===== src/rtl/word_collector.sv =====
// Serial-to-parallel result collector for the FIOS Montgomery datapath.
// Gathers WORDS LS-first words and offers them on a valid/ready handshake.
module word_collector #(
  parameter int WIDTH = 17,
  parameter int WORDS = 8
) (
  input  logic                     clock_i,
  input  logic                     reset_i,
  input  logic                     en_i,
  input  logic                     start_i,
  input  logic                     valid_i,
  input  logic [WIDTH-1:0]         data_i,
  input  logic                     ready_i,
  output logic [WORDS*WIDTH-1:0]   data_o,
  output logic                     valid_o,
  output logic                     busy_o,
  output logic                     error_o
);

  localparam int CNT_W = $clog2(WORDS + 1);

  typedef enum logic [1:0] {
    IDLE,
    COLLECT,
    FULL
  } state_t;

  state_t                   state_q, state_d;
  logic [CNT_W-1:0]         count_q, count_d;
  logic [WORDS*WIDTH-1:0]   data_q, data_d;
  logic                     error_q, error_d;
  logic                     restart;

  // In FULL a start only counts when it coincides with the handshake.
  assign restart = start_i && ((state_q != FULL) || ready_i);

  always_comb begin
    state_d = state_q;
    count_d = count_q;
    data_d  = data_q;
    error_d = error_q;
    if (en_i) begin
      if (restart) begin
        state_d = COLLECT;
        error_d = 1'b0;
        count_d = '0;
        if (valid_i) begin
          data_d[WIDTH-1:0] = data_i;
          count_d = CNT_W'(1);
        end
      end else begin
        unique case (state_q)
          IDLE: begin
            state_d = IDLE;
          end
          COLLECT: begin
            if (valid_i) begin
              for (int k = 0; k < WORDS; k++) begin
                if (count_q == CNT_W'(k)) begin
                  data_d[k*WIDTH +: WIDTH] = data_i;
                end
              end
              count_d = count_q + 1'b1;
              if (count_q + 1'b1 == CNT_W'(WORDS)) begin
                state_d = FULL;
              end
            end
          end
          FULL: begin
            if (valid_i) begin
              error_d = 1'b1;
            end
            if (ready_i) begin
              state_d = IDLE;
              count_d = '0;
            end
          end
          default: begin
            state_d = IDLE;
            count_d = '0;
          end
        endcase
      end
    end
  end

  always_ff @(posedge clock_i or posedge reset_i) begin
    if (reset_i) begin
      state_q <= IDLE;
      count_q <= '0;
      data_q  <= '0;
      error_q <= 1'b0;
    end else begin
      state_q <= state_d;
      count_q <= count_d;
      data_q  <= data_d;
      error_q <= error_d;
    end
  end

  assign data_o  = data_q;
  assign valid_o = (state_q == FULL);
  assign busy_o  = (state_q != IDLE);
  assign error_o = error_q;

endmodule


===== config.mk =====
export PLATFORM = ihp-sg13g2
export DESIGN_NAME = word_collector
export DESIGN_NICKNAME = d
export VERILOG_FILES = /design/src/rtl/word_collector.sv
export SDC_FILE = /design/constraint.sdc
export NUM_CORES = 1
export LEC_CHECK = 0
export BUFFER_PORTS_ARGS = -buffer_cell sg13g2_buf_1
export CORE_ASPECT_RATIO = 0.9
export CORE_MARGIN = 35
export CORE_UTILIZATION = 37
export CTS_CLUSTER_DIAMETER = 30
export CTS_CLUSTER_SIZE = 6
export DETAILED_ROUTE_END_ITERATION = 8
export PLACE_DENSITY = 0.66
export REMOVE_ABC_BUFFERS = 1
export SLEW_MARGIN = 40
export SYNTH_ARGS = -nofsm -noshare
export SYNTH_HDL_FRONTEND = slang
export SYNTH_SLANG_ARGS = --single-unit

===== constraint.sdc =====
create_clock -name clock_i -period 3.33 [get_ports clock_i]
set_input_delay 0.8325 -clock clock_i [delete_from_list [all_inputs] [get_ports clock_i]]
set_output_delay 0.8325 -clock clock_i [all_outputs]
set_load 0.05 [all_outputs]

==> out/metrics.cfg, run 1 <==
[floorplanning]
coreArea_um2=26400
die_w_um=245
rows=40
ios=162
fp.dieArea_um2=55800
initial_core_util=0.386
die_h_um=228
tap_cells=0

[synth]
ys_seq_elements=143
syn-cell-area_um2=10200
netlist.top_cell.by_area=dfrbpq_1
avgSynthCellArea_um2=28.9
synth_top_area_share=0.687
syn_inst=353
ys_seq_area_frac=0.687
yosys.cell_types.count=29
yosysWarnings=1
synth_area_leaders=dfrbpq_1 (69%), mux2_1 (23%), mux2_2 (1.4%)

[grt]
grt_start_max_net_pins=17
antenna_found_initial=0
grt-ovfl-total=0
grt_usage=0.0590
grt_pass1_wl_um=35500
grt_pass1_vias=4095

[cells_and_area]
drive_gt1_frac=0.104
diodes=0
final_cells=604
n_fill_cell=1403
areaGrowthSynthToFinish_pct=28.4
final_core_util=0.496
final_nets=614
fin_area_um2=13100

[critical_path]
path_cells=nand2b_1 -> inv_1 -> buf_1
critical_path.max_fanout=7
ff2ff_path_depth=6
startpoint=state_q[1]
crit_type=flip-flop to primary output
crit_cells=3
worstPathRequired_ns=2.50
worstReg2RegEnd=data_o[126]
path_delay_family=buffers and inverters
r2r_slack_ns=1.82
crit_end=valid_o
critPathMaxStageDelay_ns=0.25
r2r_start=count_q[0]
crit_path_top_delay_cell=dfrbpq_1
cp-start-kind=flip-flop
arrival_ns=1.06
cp_num_buf_inv=2
cp-end-kind=primary output

[placement]
gp_congestion=0.567
dp.cells=540
port_buffers=161
placed_cell_area_um2=11500
place_hpwl_um=19600
place_ws_ns=1.15

[pwr]
leakage_nw=937
irDropWorstVdd_v=0.00474
power_mw=6.69
powerDensity_nw_per_um2=510

[route]
routed_wl_um=25000
drtIter0Drc=103
vias=3647
drcViolationCount=0
wl_per_cell_um=41.4
vias_per_cell=6.04
drtPass1Iterations=4
antenna_left=0

[clocking]
numCtsBuffers=49
clk_latency_ns=0.37
post_cts_resized=0
cts_tree=done
cts-root-buf=buf_8
cts_hold_buf=0
post_cts.repair.setup_buffers=0
clk_path_buf_depth=3
cts_sinks=143
htreeDepth=5
clkTransAtPathRegs_ns=0.02

[timing]
setup_violations=0
fmax_mhz=529
skew_ns=0.00797
finalHoldViolCount=0
rsz0062_at_grt=no
drv_slew=0
fin_crit_sh=0.568
slew_headroom=0.854
period_minus_slack_ns=1.89
worstMarginPinSlew_ns=0.367
drv_fanout=1
fin_ws_ns=1.44

[worst_hold_path]
worstHoldPathType=flip-flop to flip-flop

[flow_run]
maxCapViolations=0

[outcome]
violations=fanout limit
status=finished with violations

-- synthesized netlist by cell type (all sizes together) --
cell / instances
nand3: 5
inv: 6
nor2b: 2
buf: 14
o21ai: 6
or4: 1
a22oi: 1
a221oi: 1
or2: 2
mux2: 138
dfrbpq: 143
nand2b: 6
nor4: 2
nor2: 9
and2: 2
a21o: 1
nor3: 1
nand4: 2
nand2: 4
nand3b: 1
a21oi: 6
-- state kept, by name (all words and copies together) (netlist names) --
name     count
data_o     136
error_o      1
count_q      4
state_q      2
-- report_power, final --
group	switching [mW]	internal, mW
Combinational	1.09	0.389
Clock	0.608	1.44
Sequential	0.166	3.00
Total	1.86	4.82
-- layout by cell type, fill, tap and decap left out, drive strengths merged --
master | Yosys | layout
a22oi | 1 | 1
o21ai | 6 | 6
nor2 | 9 | 9
buf | 14 | 250
mux2 | 138 | 138
nand3b | 1 | 1
or2 | 2 | 2
inv | 6 | 21
or4 | 1 | 1
nand3 | 5 | 5
and2 | 2 | 2
nand2b | 6 | 6
a221oi | 1 | 1
a21o | 1 | 1
nand2 | 4 | 4
a21oi | 6 | 6
nand4 | 2 | 2
nor3 | 1 | 1
dfrbpq | 143 | 143
nor2b | 2 | 2
nor4 | 2 | 2
-- cell families (layout without fill, tap and decap cells) --
group                  after synthesis  after routing  synth area share
DFF                                143            143             0.687
muxes                              138            138             0.247
and+or+nand+nor                     37             37            0.0343
buffers and inverters               20            271            0.0174
AOI/OAI and AO/OA                   15             15            0.0149
-- how the worst min path moves through the flow --
stage / slack (ns) / startpoint / cells after the start / end
global placement: 0.28 / error_o / 2 / error_o
finish: 0.29 / error_o / 2 / error_o
detailed placement: 0.28 / error_o / 2 / error_o
floorplan: 0.32 / state_q[1] / 2 / state_q[1]
global route: 0.32 / error_o / 2 / error_o
CTS: 0.29 / error_o / 2 / error_o
-- per-layer routing --
layer | track usage | routed length, um | vias to the layer above
Metal5 | 0 | 0 | -
Metal4 | 0 | 370 | 0
Metal3 | 0.103 | 12000 | 43
Metal2 | 0.136 | 12600 | 1733
Metal1 | - | - | 1871
-- layout make-up --
type	instances	area, um2	area share
clock inverter	15	81.6	0.00623
timing repair buffer	201	1460	0.111
clock buffer	49	1500	0.115
multi-input combinational	190	3020	0.230
inverter	6	32.7	0.00249
sequential	143	7010	0.535
-- worst reg2reg max path: cells and delay by family, from the launching register on --
| family | cells | stage delay [ns] |
|---|---|---|
| flops | 1 | 0.26 |
| buf+inv | 2 | 0.46 |
| simple gates | 3 | 0.51 |
| mux | 1 | 0.17 |
-- through the flow --
step | TNS, ns | hold slack (ns)
CTS | 0 | 0.292
global route | 0 | 0.320
finish | 0 | 0.289
detailed placement | 0 | 0.278
floorplan | -21.40 | 0.325
global placement | 0 | 0.281
Power figures use the tool's default switching activity.
==> run 2: changes to the inputs <==
--- a/config.mk
+++ b/config.mk
@@ -12,7 +12,7 @@
 export CTS_CLUSTER_DIAMETER = 30
 export CTS_CLUSTER_SIZE = 6
 export DETAILED_ROUTE_END_ITERATION = 8
-export PLACE_DENSITY = 0.66
+export PLACE_DENSITY = 0.64
 export REMOVE_ABC_BUFFERS = 1
 export SLEW_MARGIN = 40
 export SYNTH_ARGS = -nofsm -noshare
==> constraint.sdc (replaced) <==
create_clock -name clock_i -period 1.8 [get_ports clock_i]
set_input_delay 0.45 -clock clock_i [delete_from_list [all_inputs] [get_ports clock_i]]
set_output_delay 0.45 -clock clock_i [all_outputs]
set_load 0.05 [all_outputs]
==> run 2 against run 1 <==
  * Register-to-register slack got worse by 1.5 ns
  * Utilization up 0.55 points
  * Via count rose by 0.19%
  * Critical path type unchanged
  * Clock power up 87%
  * The flow still finishes with violations (fanout limit)
==> out/metrics.cfg, run 2 (same netlist as run 1, synthesis figures left out) <==
[outcome]
status=finished with violations
violations=fanout limit

[route]
wl_per_cell_um=41.9  ; +1.2%
drtIter0Drc=156  ; +51%
drtPass1Iterations=4  ; unchanged
vias=3654  ; +0.19%
vias_per_cell=6.00  ; -0.63%
antenna_left=0  ; unchanged
routed_wl_um=25500  ; +2.1%
drcViolationCount=0  ; unchanged

[critical_path]
cp-end-kind=primary output
worstReg2RegEnd=data_o[35]
ff2ff_path_depth=5  ; -1
crit_type=flip-flop to primary output
startpoint=state_q[1]
arrival_ns=1.08  ; +0.02 ns
crit_end=valid_o
r2r_start=state_q[1]
critical_path.max_fanout=7  ; unchanged
worstPathRequired_ns=1.35  ; -1.15 ns
r2r_slack_ns=0.37  ; -1.45 ns
cp-start-kind=flip-flop

[cells_and_area]
drive_gt1_frac=0.138  ; +0.0336
largest_reg_flops=136  ; unchanged
final_cell_mix=buf_1 (185), dfrbpq_1 (143), mux2_1 (131)
areaGrowthSynthToFinish_pct=29.8
fin_area_um2=13200  ; +1.1%
final_common_cell=buf_1
final_nets=619  ; +0.81%
diodes=0  ; unchanged

[grt]
use_metal3=0.109  ; +0.00554
grt_pass1_vias=4158  ; +1.5%
grt_busiest_layer=Metal2
gr-usage-metal4=0  ; unchanged
use_metal2=0.134  ; -0.00177
grt_start_max_net_pins=17  ; unchanged
grt_pass1_wl_um=36200  ; +1.9%
antenna_found_initial=0  ; unchanged
grt_usage=0.0601  ; +0.00117
grt-ovfl-total=0  ; unchanged

[pwr]
irDropWorstVdd_v=0.00750  ; +58%
leakage_nw=928  ; -0.98%
power_mw=12.4  ; +86%
powerDensity_nw_per_um2=937  ; +84%

[placement]
gp_congestion=0.566  ; about the same
place_ws_ns=0.125  ; -1.03 ns
place_hpwl_um=20100  ; +2.1%
port_buffers=161  ; unchanged
placed_cell_area_um2=11700  ; +1.3%

[clocking]
cts-root-buf=buf_8
clkTransAtPathRegs_ns=0.03  ; about the same
post_cts.repair.setup_buffers=0  ; unchanged
post_cts_resized=0  ; unchanged
cts_sinks=143  ; unchanged
htreeDepth=5  ; unchanged
cts_hold_buf=0  ; unchanged
numCtsBuffers=49  ; unchanged
clk_path_buf_depth=3  ; unchanged
cts_tree=done
clk_latency_ns=0.37  ; about the same

[timing]
drv_fanout=1  ; unchanged
final.setup.tns_ns=0  ; unchanged
drv_slew=0  ; unchanged
skew_ns=0.0112  ; +0.00328 ns
finalHoldViolCount=0  ; unchanged
setup_violations=0  ; unchanged
worstMarginPinSlew_ns=0.336  ; -0.0307 ns
slew_headroom=0.866  ; +0.0122
fmax_mhz=654
fin_crit_sh=0.849
rsz0062_at_grt=no
fin_ws_ns=0.271  ; -1.17 ns
period_minus_slack_ns=1.53

[floorplanning]
initial_core_util=0.386  ; unchanged
die_w_um=245  ; unchanged
ios=162  ; unchanged
tap_cells=0  ; unchanged
die_h_um=228  ; unchanged
fp.dieArea_um2=55800  ; unchanged
rows=40  ; unchanged
coreArea_um2=26400  ; unchanged

[worst_hold_path]
worstHoldPathType=flip-flop to flip-flop
whs_path_depth=2  ; unchanged
min_from=error_o

[flow_run]
maxCapViolations=0  ; unchanged

-- run 2: worst min path at each step --
stage	to	slack (ns)
after CTS	error_o	0.29
final	error_o	0.29
after detailed placement	error_o	0.28
after floorplan	state_q[1]	0.32
after global placement	error_o	0.27
after global routing	error_o	0.32
-- run 2: critical path: stages, from the launching register on --
cell and delay [ns]:
dfrbpq_1 0.25, nand2b_1 0.13, inv_1 0.09, buf_1 0.23
-- run 2: layout make-up --
type / instances / area [um2]
fillers: 1409 / 13200
repair buffers: 206 / 1600
inverters: 6 / 32.7
clock buffers: 49 / 1500
multi-input cells: 190 / 3020
flip-flops and latches: 143 / 7010
clock inverters: 15 / 81.6
-- run 2: power by group --
part / switching (mW) / internal (mW)
logic: 2.01 / 0.728
registers: 0.314 / 5.55
clock network: 1.15 / 2.66
-- run 2: routing by layer --
metal / wire length, um / share of wire
Metal2: 12600 / 0.49
Metal5: 0 / 0
Metal4: 197 / 0.0077
Metal3: 12700 / 0.50
-- run 2: per-stage QoR --
step	hold slack (ns)	util	std cells
finish	0.295	0.501	609
global route	0.316	0.501	609
CTS	0.291	0.501	609
detailed placement	0.283	0.441	545
global placement	0.275	0.441	545
floorplan	0.325	-	339
==> run 3: changes to the inputs <==
==> constraint.sdc (replaced) <==
create_clock -name clock_i -period 1.6 [get_ports clock_i]
set_input_delay 0.4 -clock clock_i [delete_from_list [all_inputs] [get_ports clock_i]]
set_output_delay 0.4 -clock clock_i [all_outputs]
set_load 0.05 [all_outputs]
==> run 3 against run 2 <==
  * The flow still finishes with violations (fanout limit)
  * Power is 13% higher
  * Worst hold slack worse by 0.0067 ns
  * First-iteration DRC count is 32% lower
  * Clock skew is 0.0068 ns lower
  * Final area is 0.96% higher
  * Wire length is 2.2% lower
  * Register-to-register slack worse by 0.16 ns
  * Cell count is 0.82% higher
  * Sequential cell count stayed put
  * Via count is 1.9% lower
  * Count of clock-buffer cells in the layout stayed put
  * Critical endpoint unchanged
  * Largest power group unchanged
  * Highest routed layer unchanged
==> out/metrics.cfg, run 3 (same netlist as run 1, synthesis figures left out) <==
[worst_hold_path]
min_from=error_o
whs_path_depth=2  ; unchanged
hold_end=error_o
worstHoldPathType=flip-flop to flip-flop

[grt]
grt_pass1_vias=4090  ; -1.6%
antenna_found_initial=0  ; unchanged
grt-ovfl-total=0  ; unchanged
grt_pass1_wl_um=35500  ; -1.9%
grt_start_max_net_pins=17  ; unchanged
grt_usage=0.0591  ; -0.00103

[placement]
port_buffers=161  ; unchanged
dp.cells=550  ; +0.92%
place_hpwl_um=19800  ; -1.3%
place_ws_ns=0.0301  ; -0.0947 ns
placed_cell_area_um2=11800  ; +1.1%
gp_congestion=0.568  ; +0.21%

[clocking]
numCtsBuffers=49  ; unchanged
post_cts_resized=0  ; unchanged
clk_latency_ns=0.37  ; about the same
clkTransAtPathRegs_ns=0.03  ; about the same
clk_path_buf_depth=3  ; unchanged
post_cts.repair.setup_buffers=0  ; unchanged
cts_sinks=143  ; unchanged
cts_hold_buf=0  ; unchanged
htreeDepth=5  ; unchanged
cts-root-buf=buf_8
cts_tree=done

[pwr]
leakage_nw=926  ; -0.24%
powerDensity_nw_per_um2=1040  ; +11%
p_clk_frac=0.307  ; about the same
irDropWorstVdd_v=0.0104  ; +39%
intPower_mw=10.1  ; +13%
p_sw_frac=0.280  ; -0.000721
seq_power_share=0.471  ; about the same
combPwrFrac=0.222  ; about the same
p_sw_mw=3.91  ; +12%

[cells_and_area]
fin_area_um2=13400  ; +0.96%
areaGrowthSynthToFinish_pct=31.1
final_cells=614  ; +0.82%
n_fill_cell=1399  ; -0.71%
final_nets=624  ; +0.81%
final_cell_mix=buf_1 (178), dfrbpq_1 (143), mux2_1 (131)
final_common_cell=buf_1
drive_gt1_frac=0.156  ; +0.0184
diodes=0  ; unchanged
largest_reg_flops=136  ; unchanged

[critical_path]
r2r_slack_ns=0.21  ; -0.16 ns
crit_path_top_delay_cell=dfrbpq_1
arrival_ns=1.04  ; -0.04 ns
worstPathRequired_ns=1.20  ; -0.15 ns
r2r_start=state_q[1]
crit_type=flip-flop to primary output
worstReg2RegEnd=data_o[48]
path_cells=nand2b_1 -> inv_1 -> buf_1
critical_path.max_fanout=7  ; unchanged
cp-start-kind=flip-flop
ff2ff_path_depth=6  ; +1
critPathMaxStageDelay_ns=0.25  ; about the same
cp-end-kind=primary output

[route]
wl_per_cell_um=40.6  ; -3.0%
vias=3584  ; -1.9%
antenna_left=0  ; unchanged
drtIter0Drc=106  ; -32%
drtPass1Iterations=4  ; unchanged
drcViolationCount=0  ; unchanged
vias_per_cell=5.84  ; -2.7%
routed_wl_um=24900  ; -2.2%

[floorplanning]
rows=40  ; unchanged
ios=162  ; unchanged
initial_core_util=0.386  ; unchanged
coreArea_um2=26400  ; unchanged
die_w_um=245  ; unchanged
fp.dieArea_um2=55800  ; unchanged
die_h_um=228  ; unchanged
tap_cells=0  ; unchanged

[timing]
setup_violations=0  ; unchanged
rsz0062_at_grt=no
drv_fanout=1  ; unchanged
fin_ws_ns=0.157  ; -0.115 ns
drv_slew=0  ; unchanged
skew_ns=0.00449  ; -0.00676 ns
fin_crit_sh=0.902
finalHoldViolCount=0  ; unchanged
fmax_mhz=693
period_minus_slack_ns=1.44
slew_headroom=0.875  ; +0.00888
worstMarginPinSlew_ns=0.314  ; -0.0223 ns

[flow_run]
maxCapViolations=0  ; unchanged

[outcome]
violations=fanout limit
status=finished with violations

## run 3: cell count changes in the layout (fill, tap and decap cells not counted)
| cell | previous run | this run |
|---|---|---|
| buf_1 | 185 | 178 |
| buf_2 | 13 | 19 |
| buf_4 | 5 | 7 |
| buf_8 | 36 | 40 |
## run 3: power groups by stage
stage | registers (mW) | logic, mW | clock network, mW
after floorplan | 8.18 | 0.641 | 0
after global placement | 6.60 | 3.16 | 0
after detailed placement | 6.62 | 3.17 | 0
after CTS | 6.60 | 3.17 | 4.32
after global routing | 6.67 | 3.28 | 4.51
final | 6.59 | 3.10 | 4.28
## run 3: worst max-delay path by stage
| stage | slack, ns | from | end | cells after the start |
|---|---|---|---|---|
| floorplan | -1.45 | reset_i | count_q[0] | 1 |
| global placement | 0.09 | en_i | data_o[91] | 6 |
| detailed placement | 0.03 | en_i | data_o[99] | 6 |
| CTS | 0.14 | state_q[1] | valid_o | 3 |
| global route | 0.06 | state_q[1] | valid_o | 3 |
| finish | 0.16 | state_q[1] | valid_o | 3 |
## run 3: cell type report
cell class / instances / area (um2) / area share
inverters: 6 / 32.7 / 0.00244
flip-flops and latches: 143 / 7010 / 0.524
multi-input cells: 190 / 3020 / 0.226
clock inverters: 15 / 81.6 / 0.00611
repair buffers: 211 / 1730 / 0.129
clock buffers: 49 / 1500 / 0.112
## run 3: critical path: cells and delay by family (launching register included)
family,cells,cell delay (ns)
DFF,1,0.25
buffers and inverters,2,0.31
and+or+nand+nor,1,0.12
## run 3: per-layer routing
layer / GRT usage / share of wire / wire length (um) / vias to the layer above
Metal3: 0.109 / 0.50 / 12400 / 23
Metal4: 0 / 0.0050 / 125 / 0
Metal5: 0 / 0 / 0 / -
Metal1: - / - / - / 1887
Metal2: 0.130 / 0.50 / 12400 / 1674
## run 3: through the flow
| stage | util | hold WS, ns | setup TNS [ns] | total power [mW] |
|---|---|---|---|---|
| 5_1_grt | 0.506 | 0.301 | 0 | 14.5 |
| 2_1_floorplan | - | 0.325 | -212.22 | 8.82 |
| 3_5_place_dp | 0.446 | 0.287 | 0 | 9.80 |
| 3_3_place_gp | 0.446 | 0.288 | 0 | 9.76 |
| 6_report | 0.506 | 0.288 | 0 | 14.0 |
| 4_1_cts | 0.506 | 0.293 | 0 | 14.1 |
